## config.mk

```make
export PLATFORM = asap7
export DESIGN_NAME = instr_sequencer
export DESIGN_NICKNAME = d
export VERILOG_FILES = /design/src/rtl/instr_sequencer_pkg.sv /design/src/rtl/instr_sequencer_decode.sv /design/src/rtl/instr_sequencer.sv
export SDC_FILE = /design/constraint.sdc
export NUM_CORES = 1
export LEC_CHECK = 0
export BUFFER_PORTS_ARGS = -buffer_cell BUFx2_ASAP7_75t_R
export CORE_ASPECT_RATIO = 1.75
export CORE_UTILIZATION = 55
export CORNER = TC
export DETAILED_ROUTE_END_ITERATION = 16
export PLACE_DENSITY = 0.88
export SLEW_MARGIN = 30
export SYNTH_ARGS = -nofsm -noshare
export SYNTH_HDL_FRONTEND = slang
export SYNTH_HIERARCHICAL = 1
export SYNTH_MINIMUM_KEEP_SIZE = 0
export SYNTH_SLANG_ARGS = --single-unit
```

## constraint.sdc

```tcl
# times in ps, capacitances in fF
create_clock -name clk -period 680 [get_ports clk]
set_clock_uncertainty 15 [all_clocks]
set_input_delay 136 -clock clk [delete_from_list [all_inputs] [get_ports clk]]
set_output_delay 136 -clock clk [all_outputs]
set_load 2 [all_outputs]
```

## src/rtl/instr_sequencer_pkg.sv

```systemverilog
// Shared types and constants for the instruction sequencer: state and opclass
// enums, register indices, instruction lengths and opcode match patterns.
package instr_sequencer_pkg;

    typedef enum logic [1:0] {
        ST_IDLE,
        ST_RUN,
        ST_HALTED
    } state_t;

    typedef enum logic [2:0] {
        OP_NOP,
        OP_MOV,
        OP_SETAB,
        OP_ALU,
        OP_LOAD,
        OP_STORE,
        OP_GOTO,
        OP_HALT
    } opclass_t;

    localparam logic [2:0] REG_A  = 3'd0;
    localparam logic [2:0] REG_B  = 3'd1;
    localparam logic [2:0] REG_C  = 3'd2;
    localparam logic [2:0] REG_D  = 3'd3;
    localparam logic [2:0] REG_M1 = 3'd4;
    localparam logic [2:0] REG_M2 = 3'd5;
    localparam logic [2:0] REG_X  = 3'd6;
    localparam logic [2:0] REG_Y  = 3'd7;

    localparam logic [3:0] LEN_SHORT = 4'd8;
    localparam logic [3:0] LEN_MEM   = 4'd12;
    localparam logic [3:0] LEN_GOTO  = 4'd14;

    // Opcode recognition: (inst & MASK) == MATCH
    localparam logic [7:0] MOV_MASK    = 8'hC0, MOV_MATCH   = 8'h00;
    localparam logic [7:0] SETAB_MASK  = 8'hC0, SETAB_MATCH = 8'h40;
    localparam logic [7:0] ALU_MASK    = 8'hF0, ALU_MATCH   = 8'h80;
    localparam logic [7:0] LOAD_MASK   = 8'hFC, LOAD_MATCH  = 8'h90;
    localparam logic [7:0] STORE_MASK  = 8'hFC, STORE_MATCH = 8'h98;
    localparam logic [7:0] GOTO_MASK   = 8'hE0, GOTO_MATCH  = 8'hC0;
    localparam logic [7:0] HALT_MASK   = 8'hFF, HALT_MATCH  = 8'hAE;

    typedef struct packed {
        logic [7:0] dst_ld;
        logic [7:0] src_sel;
        logic       imm_en;
        logic       alu_en;
        logic [2:0] alu_fn;
        logic       ld_cond;
        logic       mem_rd;
        logic       mem_wr;
        logic       addr_pc;
        logic       addr_m;
        logic       addr_j;
        logic       ld_inst;
        logic       ld_inc;
        logic       sel_inc;
        logic       ld_pc;
        logic [1:0] ld_j;
        logic       halted;
    } ctrl_t;

    function automatic logic [3:0] op_len(input opclass_t op);
        case (op)
            OP_LOAD, OP_STORE: op_len = LEN_MEM;
            OP_GOTO:           op_len = LEN_GOTO;
            default:           op_len = LEN_SHORT;
        endcase
    endfunction

endpackage

```

## src/rtl/instr_sequencer_decode.sv

```systemverilog
// Combinational instruction decode: classifies the instruction byte and
// extracts the register indices, ALU function, immediate and branch fields.
module instr_decode
    import instr_sequencer_pkg::*;
#(
    parameter int N = 8
) (
    input  logic [N-1:0] inst,
    output opclass_t     opclass,
    output logic [2:0]   dst,
    output logic [2:0]   src,
    output logic [2:0]   fn,
    output logic [N-1:0] imm,
    output logic [3:0]   mask,
    output logic         link
);

    always_comb begin
        opclass = OP_NOP;
        dst     = REG_A;
        src     = REG_A;
        if ((inst[7:0] & HALT_MASK) == HALT_MATCH) begin
            opclass = OP_HALT;
        end else if ((inst[7:0] & MOV_MASK) == MOV_MATCH) begin
            opclass = OP_MOV;
            dst     = inst[5:3];
            src     = inst[2:0];
        end else if ((inst[7:0] & SETAB_MASK) == SETAB_MATCH) begin
            opclass = OP_SETAB;
            dst     = inst[5] ? REG_B : REG_A;
        end else if ((inst[7:0] & ALU_MASK) == ALU_MATCH) begin
            opclass = OP_ALU;
            dst     = inst[3] ? REG_D : REG_A;
        end else if ((inst[7:0] & LOAD_MASK) == LOAD_MATCH) begin
            opclass = OP_LOAD;
            dst     = {1'b0, inst[1:0]};
        end else if ((inst[7:0] & STORE_MASK) == STORE_MATCH) begin
            opclass = OP_STORE;
            src     = {1'b0, inst[1:0]};
        end else if ((inst[7:0] & GOTO_MASK) == GOTO_MATCH) begin
            opclass = OP_GOTO;
        end
    end

    assign fn   = inst[2:0];
    assign imm  = {{(N-5){inst[4]}}, inst[4:0]};
    assign mask = inst[4:1];
    assign link = inst[0];

endmodule

```

## src/rtl/instr_sequencer.sv

```systemverilog
// Cycle-level control sequencer: fixed fetch, class-specific execute, then the
// next fetch. All strobes are registered, computed from the next state/step.
module instr_sequencer
    import instr_sequencer_pkg::*;
#(
    parameter int N = 8
) (
    input  logic         clk,
    input  logic         reset,
    input  logic         run,
    input  logic [N-1:0] inst,
    input  logic [2:0]   flags,
    output logic [7:0]   dst_ld,
    output logic [7:0]   src_sel,
    output logic         imm_en,
    output logic [N-1:0] imm_val,
    output logic         alu_en,
    output logic [2:0]   alu_fn,
    output logic         ld_cond,
    output logic         mem_rd,
    output logic         mem_wr,
    output logic         addr_pc,
    output logic         addr_m,
    output logic         addr_j,
    output logic         ld_inst,
    output logic         ld_inc,
    output logic         sel_inc,
    output logic         ld_pc,
    output logic [1:0]   ld_j,
    output logic         halted
);

    opclass_t     dec_opclass;
    logic [2:0]   dec_dst, dec_src, dec_fn;
    logic [N-1:0] dec_imm;
    logic [3:0]   dec_mask;
    logic         dec_link;

    instr_decode #(.N(N)) u_decode (
        .inst    (inst),
        .opclass (dec_opclass),
        .dst     (dec_dst),
        .src     (dec_src),
        .fn      (dec_fn),
        .imm     (dec_imm),
        .mask    (dec_mask),
        .link    (dec_link)
    );

    state_t       state_q, state_d;
    logic [3:0]   step_q, step_d;
    opclass_t     opclass_q, opclass_d;
    logic [2:0]   dst_q, dst_d, src_q, src_d, fn_q, fn_d;
    logic [N-1:0] imm_q, imm_d;
    logic [3:0]   mask_q, mask_d;
    logic         link_q, link_d;
    logic         armed_q, armed_d;
    ctrl_t        ctrl_q, ctrl_d;
    logic [N-1:0] imm_val_q, imm_val_d;
    logic         taken;

    // flags order is {sign, carry, zero}; the last mask bit tests not-zero
    assign taken = (mask_q == 4'd0) ||
                   (|(mask_q & {flags[2], flags[1], flags[0], ~flags[0]}));

    always_comb begin
        state_d   = state_q;
        step_d    = step_q;
        opclass_d = opclass_q;
        dst_d     = dst_q;
        src_d     = src_q;
        fn_d      = fn_q;
        imm_d     = imm_q;
        mask_d    = mask_q;
        link_d    = link_q;
        armed_d   = armed_q;
        case (state_q)
            ST_IDLE: begin
                if (run) begin
                    state_d = ST_RUN;
                    step_d  = 4'd1;
                end
            end
            ST_RUN: begin
                if (step_q == 4'd4) begin
                    opclass_d = dec_opclass;
                    dst_d     = dec_dst;
                    src_d     = dec_src;
                    fn_d      = dec_fn;
                    imm_d     = dec_imm;
                    mask_d    = dec_mask;
                    link_d    = dec_link;
                end
                if (step_q == op_len(opclass_q)) begin
                    if (opclass_q == OP_HALT) begin
                        state_d = ST_HALTED;
                        step_d  = 4'd0;
                        armed_d = 1'b0;
                    end else begin
                        step_d = 4'd1;
                    end
                end else begin
                    step_d = step_q + 4'd1;
                end
            end
            ST_HALTED: begin
                // resume needs a fresh press: run low first, then high
                if (!run) begin
                    armed_d = 1'b1;
                end else if (armed_q) begin
                    state_d = ST_RUN;
                    step_d  = 4'd1;
                    armed_d = 1'b0;
                end
            end
            default: begin
                state_d = ST_IDLE;
                step_d  = 4'd0;
            end
        endcase
    end

    always_comb begin
        ctrl_d    = '0;
        imm_val_d = '0;
        if (state_d == ST_HALTED) begin
            ctrl_d.halted = 1'b1;
        end else if (state_d == ST_RUN) begin
            case (step_d)
                4'd1: begin
                    ctrl_d.addr_pc = 1'b1;
                    ctrl_d.mem_rd  = 1'b1;
                end
                4'd2: begin
                    ctrl_d.addr_pc = 1'b1;
                    ctrl_d.mem_rd  = 1'b1;
                    ctrl_d.ld_inst = 1'b1;
                    ctrl_d.ld_inc  = 1'b1;
                end
                4'd3: begin
                    ctrl_d.sel_inc = 1'b1;
                    ctrl_d.ld_pc   = 1'b1;
                end
                default: begin
                    case (opclass_d)
                        OP_MOV: if (step_d == 4'd5) begin
                            ctrl_d.src_sel[src_d] = 1'b1;
                            ctrl_d.dst_ld[dst_d]  = 1'b1;
                        end
                        OP_SETAB: if (step_d == 4'd5) begin
                            ctrl_d.imm_en        = 1'b1;
                            imm_val_d            = imm_d;
                            ctrl_d.dst_ld[dst_d] = 1'b1;
                        end
                        OP_ALU: if (step_d == 4'd5) begin
                            ctrl_d.alu_en        = 1'b1;
                            ctrl_d.alu_fn        = fn_d;
                            ctrl_d.ld_cond       = 1'b1;
                            ctrl_d.dst_ld[dst_d] = 1'b1;
                        end
                        OP_LOAD: if (step_d == 4'd5 || step_d == 4'd6) begin
                            ctrl_d.addr_m = 1'b1;
                            ctrl_d.mem_rd = 1'b1;
                            ctrl_d.dst_ld[dst_d] = (step_d == 4'd6);
                        end
                        OP_STORE: if (step_d == 4'd5 || step_d == 4'd6) begin
                            ctrl_d.addr_m         = 1'b1;
                            ctrl_d.src_sel[src_d] = 1'b1;
                            ctrl_d.mem_wr         = (step_d == 4'd6);
                        end
                        OP_GOTO: begin
                            // two operand-byte fetches land in J1 then J2
                            case (step_d)
                                4'd5, 4'd8: begin
                                    ctrl_d.addr_pc = 1'b1;
                                    ctrl_d.mem_rd  = 1'b1;
                                end
                                4'd6, 4'd9: begin
                                    ctrl_d.addr_pc = 1'b1;
                                    ctrl_d.mem_rd  = 1'b1;
                                    ctrl_d.ld_inc  = 1'b1;
                                    ctrl_d.ld_j    = (step_d == 4'd6) ? 2'b10 : 2'b01;
                                end
                                4'd7, 4'd10: begin
                                    ctrl_d.sel_inc = 1'b1;
                                    ctrl_d.ld_pc   = 1'b1;
                                end
                                4'd11: if (link_d) begin
                                    ctrl_d.sel_inc       = 1'b1;
                                    ctrl_d.dst_ld[REG_X] = 1'b1;
                                    ctrl_d.dst_ld[REG_Y] = 1'b1;
                                end
                                4'd12: if (taken) begin
                                    ctrl_d.addr_j = 1'b1;
                                    ctrl_d.ld_pc  = 1'b1;
                                end
                                default: ;
                            endcase
                        end
                        default: ;
                    endcase
                end
            endcase
        end
    end

    always_ff @(posedge clk) begin
        if (reset) begin
            state_q   <= ST_IDLE;
            step_q    <= 4'd0;
            opclass_q <= OP_NOP;
            dst_q     <= REG_A;
            src_q     <= REG_A;
            fn_q      <= 3'd0;
            imm_q     <= '0;
            mask_q    <= 4'd0;
            link_q    <= 1'b0;
            armed_q   <= 1'b0;
            ctrl_q    <= '0;
            imm_val_q <= '0;
        end else begin
            state_q   <= state_d;
            step_q    <= step_d;
            opclass_q <= opclass_d;
            dst_q     <= dst_d;
            src_q     <= src_d;
            fn_q      <= fn_d;
            imm_q     <= imm_d;
            mask_q    <= mask_d;
            link_q    <= link_d;
            armed_q   <= armed_d;
            ctrl_q    <= ctrl_d;
            imm_val_q <= imm_val_d;
        end
    end

    assign dst_ld  = ctrl_q.dst_ld;
    assign src_sel = ctrl_q.src_sel;
    assign imm_en  = ctrl_q.imm_en;
    assign imm_val = imm_val_q;
    assign alu_en  = ctrl_q.alu_en;
    assign alu_fn  = ctrl_q.alu_fn;
    assign ld_cond = ctrl_q.ld_cond;
    assign mem_rd  = ctrl_q.mem_rd;
    assign mem_wr  = ctrl_q.mem_wr;
    assign addr_pc = ctrl_q.addr_pc;
    assign addr_m  = ctrl_q.addr_m;
    assign addr_j  = ctrl_q.addr_j;
    assign ld_inst = ctrl_q.ld_inst;
    assign ld_inc  = ctrl_q.ld_inc;
    assign sel_inc = ctrl_q.sel_inc;
    assign ld_pc   = ctrl_q.ld_pc;
    assign ld_j    = ctrl_q.ld_j;
    assign halted  = ctrl_q.halted;

endmodule

```

==> reports/qor.txt, run 1 <==
Cells on worst reg2reg path: 7
Warning count from the yosys run: 33
Primary FF master, synth: DFFHQNx1
M2 track demand over resource: 0.142
Max IR drop VDD: 0.965 mV
Reg clk slew, reported paths: 22 ps
Number of buffers inserted for hold repair after clock tree synthesis: 0
Vias in the first global route: 3303
Period Utilization, post-route: 0.694
Starting DRT DRC Count: 75
Filler cell count in the final layout: 472
Pre-CTS WS: 180 ps
CTS Buf Count: 9
Via density: 6.48
Worst-Skew Late Latency: 62 ps
Synth-to-layout area growth: 10.7%
Cell row count: 47
Arrival time worst endpoint: 507 ps
Global-route wire length before repair: 1.42 mm
Fraction of final layout cells with drive strength greater than 1: 0.401
Total iterations of the first detailed-routing run: 3
Buffer cell driving the clock tree root: BUFx4
Cell Count Post-Placement: 523
Number of distinct library cells after synthesis: 37
GR M4 Demand/Resource: 0.0293
Critical Setup Path Class: flip-flop to flip-flop
M3 usage: 0.182
Final estimated routing congestion in global placement: 0.538
Mean post-synth cell area: 0.126 um2
Count of boundary I/O pins: 56
Setup total negative slack: 0 ps
Overall routing resource usage: 0.0808
Result of the run: complete, no violations
Hold_sp: link_q
Post-Route WL: 867 um
Leakage dissipation: 54.3 nW
Largest net degree at the start of global routing: 41
Worst setup startpoint: state_q[1]
Share of flip-flops with an asynchronous set or reset after synthesis: 0
Endpoint type of the worst setup path: flip-flop
Worst hold path depth: 2
Residual DRC: 0
Height of the die: 14.8 um
Worst Hold Class: flip-flop to flip-flop
Share of synthesized area occupied by flip-flops and latches: 0.408
Worst Setup Slack, final: 208 ps
Post-Layout Cell Count: 538
Worst Tran Pin Value: 155 ps
Worst hold margin: 51.9 ps
Max Slew Vio Count: 0
Category of the worst setup path launch point: flip-flop
Gate count of the mapped netlist: 409
Total congestion overflow: 0
Avg WL per Cell: 1.61 um
Power Total: 0.239 mW
Number of setup violations in the final report: 0
Net total in the final layout: 454
Critical path required time: 715 ps
RSZ-0062 raised after global routing: false
Maximum root-to-sink buffer count: 2
Clock H-tree levels: 3
Total number of clock tree sinks: 72
Mapped cell area: 51.4 um2
Max Freq: 2120 MHz
Count of antenna diodes in the layout: 0
Synthesized flop and latch total: 72
Power density over cell area: 4190 mW/mm2
Final hold violation count: 0
Count of buffers inserted at the top-level ports: 55
# Post-CTS Setup Buffers: 0
Detailed-route via count: 3485
Post_cts resized: 0
Reg2Reg Launch Point: state_q[1]
Busiest layer in global routing: M3
Die outline area: 138 um2
Floorplan Core Area: 91.8 um2
Post-DP HPWL: 652 um
Max-cap violations: 0
Total nets after synthesis: 423
Worst max-slew margin expressed relative to the limit: 0.517
CTS tree: done
Initial Utilization: 0.560
Crit path max fanout: 40
Post-detailed-route count of antenna-violating nets: 0
Chip width: 9.31 um
Final critical delay including setup and external delays: 472 ps
-- cells by family after synthesis --
family,synth area share
buf+inv,0.118
simple gates,0.265
flops,0.408
xor+xnor,0.00964
compound gates,0.200
-- sequential cells by signal (all words and copies together) (netlist names), 2 cells and up --
| register | cells |
|---|---|
| imm_val | 8 |
| imm_q | 8 |
| ld_j | 2 |
| src_q | 3 |
| opclass_q | 3 |
| step_q | 4 |
| dst_ld | 8 |
| src_sel | 8 |
| dst_q | 3 |
| mask_q | 4 |
| state_q | 2 |
| fn_q | 3 |
| alu_fn | 3 |
-- per-stage QoR --
step,utilization,area [um2]
CTS,0.620,56.9
detailed placement,0.600,55.1
global route,0.620,56.9
floorplan,-,51.4
finish,0.620,56.9
global placement,0.600,55.1
-- critical path, stage by stage, from the launching register on --
cell      delay [ps]
DFFHQNx1          90
INVx3             22
OR5x1            106
BUFx3             75
AO21x1            45
INVx1             12
AND4x1            41
AND4x1            34
-- placed cells by master, fill, tap and decap left out, drive strengths merged --
cell type	synthesis	layout
AO22	2	2
OA211	35	35
OR3	8	8
AOI22	1	1
OA221	1	1
NAND2	28	28
OAI22	2	2
INV	64	65
AND3	16	16
OR2	7	7
AOI21	7	7
OR5	1	1
XNOR2	3	3
AO21	18	18
OA31	1	1
AND2	31	31
NOR2	21	21
OA22	2	2
OAI21	3	3
BUF	36	70
AND5	8	8
AND4	22	22
NAND3	1	1
AO32	4	4
DFFHQN	72	72
AO221	1	1
OA21	13	13
NOR3	1	1
-- synthesized netlist by cell type, types with 7 or more instances --
| cell type | n | area share |
|---|---|---|
| AND4x1 | 15 | 0.030 |
| OA21x2 | 13 | 0.026 |
| NOR2x1 | 21 | 0.036 |
| INVx1 | 62 | 0.053 |
| NAND2x1 | 28 | 0.048 |
| AND5x1 | 7 | 0.016 |
| BUFx2 | 28 | 0.040 |
| DFFHQNx1 | 72 | 0.41 |
| AND4x2 | 7 | 0.016 |
| AO21x1 | 15 | 0.026 |
| AND3x1 | 16 | 0.027 |
| AND2x2 | 31 | 0.053 |
| OR2x2 | 7 | 0.012 |
| BUFx6f | 8 | 0.023 |
| OA211x2 | 35 | 0.079 |
| OR3x1 | 7 | 0.012 |
| AOI21x1 | 7 | 0.016 |
-- power breakdown --
part / internal [mW] / switching (mW) / total, mW
Combinational: 0.00809 / 0.0110 / 0.0191
Sequential: 0.126 / 0.00137 / 0.127
Clock: 0.0506 / 0.0417 / 0.0923
-- final timing paths --
| kind | end | slack, ps |
|---|---|---|
| worst max-delay path | src_sel[7] | 208 |
| worst min-delay path | link_q | 52 |
| worst max register to register | src_sel[7] | 208 |
| worst min register to register | link_q | 52 |
-- metal layers --
metal  routed length (um)  vias up
M1                      -     1431
M2                    287     1827
M3                    472      189
M4                     71       38
M5                     36        0
M6                      0        0
M7                      0        -
-- cell type report --
type | instances | area [um2] | area share
Timing Repair Buffer | 56 | 4.10 | 0.0719
Multi-Input combinational cell | 237 | 24.4 | 0.428
Clock inverter | 1 | 0.0729 | 0.00128
Clock buffer | 14 | 1.82 | 0.0320
Tap cell | 94 | 2.74 | 0.0481
Sequential cell | 72 | 21.0 | 0.369
Inverter | 64 | 2.84 | 0.0499
Note: power is estimated with default switching activity, not from simulation.
==> run 2, diff against run 1 <==
==> constraint.sdc (replaced) <==
# times in ps, capacitances in fF
create_clock -name clk -period 480 [get_ports clk]
set_clock_uncertainty 15 [all_clocks]
set_input_delay 96 -clock clk [delete_from_list [all_inputs] [get_ports clk]]
set_output_delay 96 -clock clk [all_outputs]
set_load 2 [all_outputs]
==> run 2 against run 1 <==
  * Register-to-register slack worse by 150 ps
  * Fmax is 13% higher
  * Via count is 0.23% higher
  * Non-clock buffer count is 5 higher
  * Core utilization is 1.0 points higher
  * Die area stayed put
  * Setup slack worse by 150 ps
  * Global-route usage hardly changed
  * Largest power group unchanged
==> reports/qor.txt, run 2 (synthesis results as in run 1) <==
Most frequent cells in the layout: 72 x DFFHQNx1, 62 x INVx1, 56 x BUFx2, 35 x OA211x2, 31 x AND2x2
Count of antenna diodes in the layout: 0
Initial Utilization: 0.560
Critical Setup Path Class: flip-flop to flip-flop
Total congestion overflow: 0
Worst R2R End: dst_ld[3]
# Post-CTS Setup Buffers: 0
Total iterations of the first detailed-routing run: 3
Height of the die: 14.8 um
Residual DRC: 0
Clock H-tree levels: 3
Count of buffers inserted at the top-level ports: 55
Worst Hold Class: input pin to flip-flop
Final hold violation count: 0
Post_cts resized: 0
Max Freq: 2390 MHz
Crit path max fanout: 9
Largest net degree at the start of global routing: 34
Post-Route WL: 878 um
Count of boundary I/O pins: 56
Net total in the final layout: 459
Post-DP HPWL: 676 um
Vias in the first global route: 3289
Via density: 6.42
Period Utilization, post-route: 0.873
Worst hold margin: 42.8 ps
Worst Tran Pin Value: 96.3 ps
Total number of clock tree sinks: 72
Result of the run: complete, no violations
Reg clk slew, reported paths: 24 ps
Cells on worst reg2reg path: 9
Detailed-route via count: 3493
Chip width: 9.31 um
Critical path destination: dst_ld[3]
Most frequent standard cell in the layout excluding fill and tap cells: DFFHQNx1
Setup total negative slack: 0 ps
Setup slack on the worst flop-to-flop path: 61 ps
RSZ-0062 raised after global routing: false
Post-detailed-route count of antenna-violating nets: 0
Floorplan Core Area: 91.8 um2
Final critical delay including setup and external delays: 419 ps
Worst max-slew margin expressed relative to the limit: 0.699
Buffer cell driving the clock tree root: BUFx4
Global-route wire length before repair: 1.43 mm
Starting DRT DRC Count: 93
Fraction of final layout cells with drive strength greater than 1: 0.409
CTS tree: done
Max-cap violations: 0
Power density over cell area: 6330 mW/mm2
Max IR drop VDD: 1.71 mV
Endpoint type of the worst setup path: flip-flop
Overall routing resource usage: 0.0810
Cell row count: 47
Synth-to-layout area growth: 12.6%
Die outline area: 138 um2
Category of the worst setup path launch point: flip-flop
Worst-Skew Late Latency: 63 ps
Avg WL per Cell: 1.61 um
CTS Buf Count: 9
Final estimated routing congestion in global placement: 0.534
Number of buffers inserted for hold repair after clock tree synthesis: 0
Critical path required time: 516 ps
Reg2Reg Launch Point: step_q[2]
Arrival time worst endpoint: 455 ps
Maximum root-to-sink buffer count: 2
Number of setup violations in the final report: 0
Worst setup startpoint: step_q[2]
Leakage dissipation: 55.8 nW
Max Slew Vio Count: 0
run 2: per-layer routing:
| layer | GRT usage | wire length (um) | up-vias |
|---|---|---|---|
| M6 | 0 | 0 | 0 |
| M4 | 0.0364 | 79 | 44 |
| M2 | 0.137 | 284 | 1817 |
| M5 | 0.0310 | 35 | 0 |
| M3 | 0.187 | 478 | 190 |
| M7 | 0 | 0 | - |
| M1 | - | - | 1442 |
run 2: how the worst min path moves through the flow:
stage | slack (ps) | cells past startpoint | start | to
2_1_floorplan | 49 | 2 | link_q | link_q
4_1_cts | 43 | 2 | reset | src_q[1]
3_5_place_dp | 53 | 2 | link_q | link_q
3_3_place_gp | 53 | 2 | link_q | link_q
5_1_grt | 40 | 2 | reset | src_q[1]
6_report | 43 | 2 | reset | link_q
run 2: cell type report:
| class | count | area [um2] |
|---|---|---|
| inverter | 64 | 2.84 |
| clock inverter | 1 | 0.102 |
| clock buffer | 15 | 2.30 |
| tap | 94 | 2.74 |
| multi-input combinational | 237 | 24.4 |
| timing repair buffer | 61 | 4.53 |
| sequential | 72 | 21.0 |
| fill | 501 | 33.9 |
run 2: through the flow:
| step | util | setup slack (ps) | std cells | power [mW] | area [um2] |
|---|---|---|---|---|---|
| finish | 0.631 | 60.9 | 544 | 0.366 | 57.9 |
| global route | 0.631 | 55.0 | 544 | 0.374 | 57.9 |
| CTS | 0.631 | 65.5 | 544 | 0.367 | 57.9 |
| detailed placement | 0.604 | 30.7 | 528 | 0.216 | 55.5 |
| global placement | 0.604 | 39.6 | 528 | 0.216 | 55.5 |
| floorplan | - | 78.1 | 409 | 0.214 | 51.4 |
run 2: report_power, final:
group / leakage (nW) / switching (mW) / internal (mW) / total [mW]
Combinational: 36.8 / 0.0157 / 0.0124 / 0.0282
Sequential: 15.8 / 0.00196 / 0.178 / 0.180
Clock: 3.28 / 0.0634 / 0.0945 / 0.158
Total: 55.8 / 0.0811 / 0.285 / 0.366
run 2: critical path, stage by stage (launching register included):
cell and delay (ps):
DFFHQNx1 84, INVx1 24, OR3x1 32, OR3x2 43, AO32x1 54, BUFx3 33, NOR3x1 13, AO32x2 39
AND3x1 32, AND4x2 36
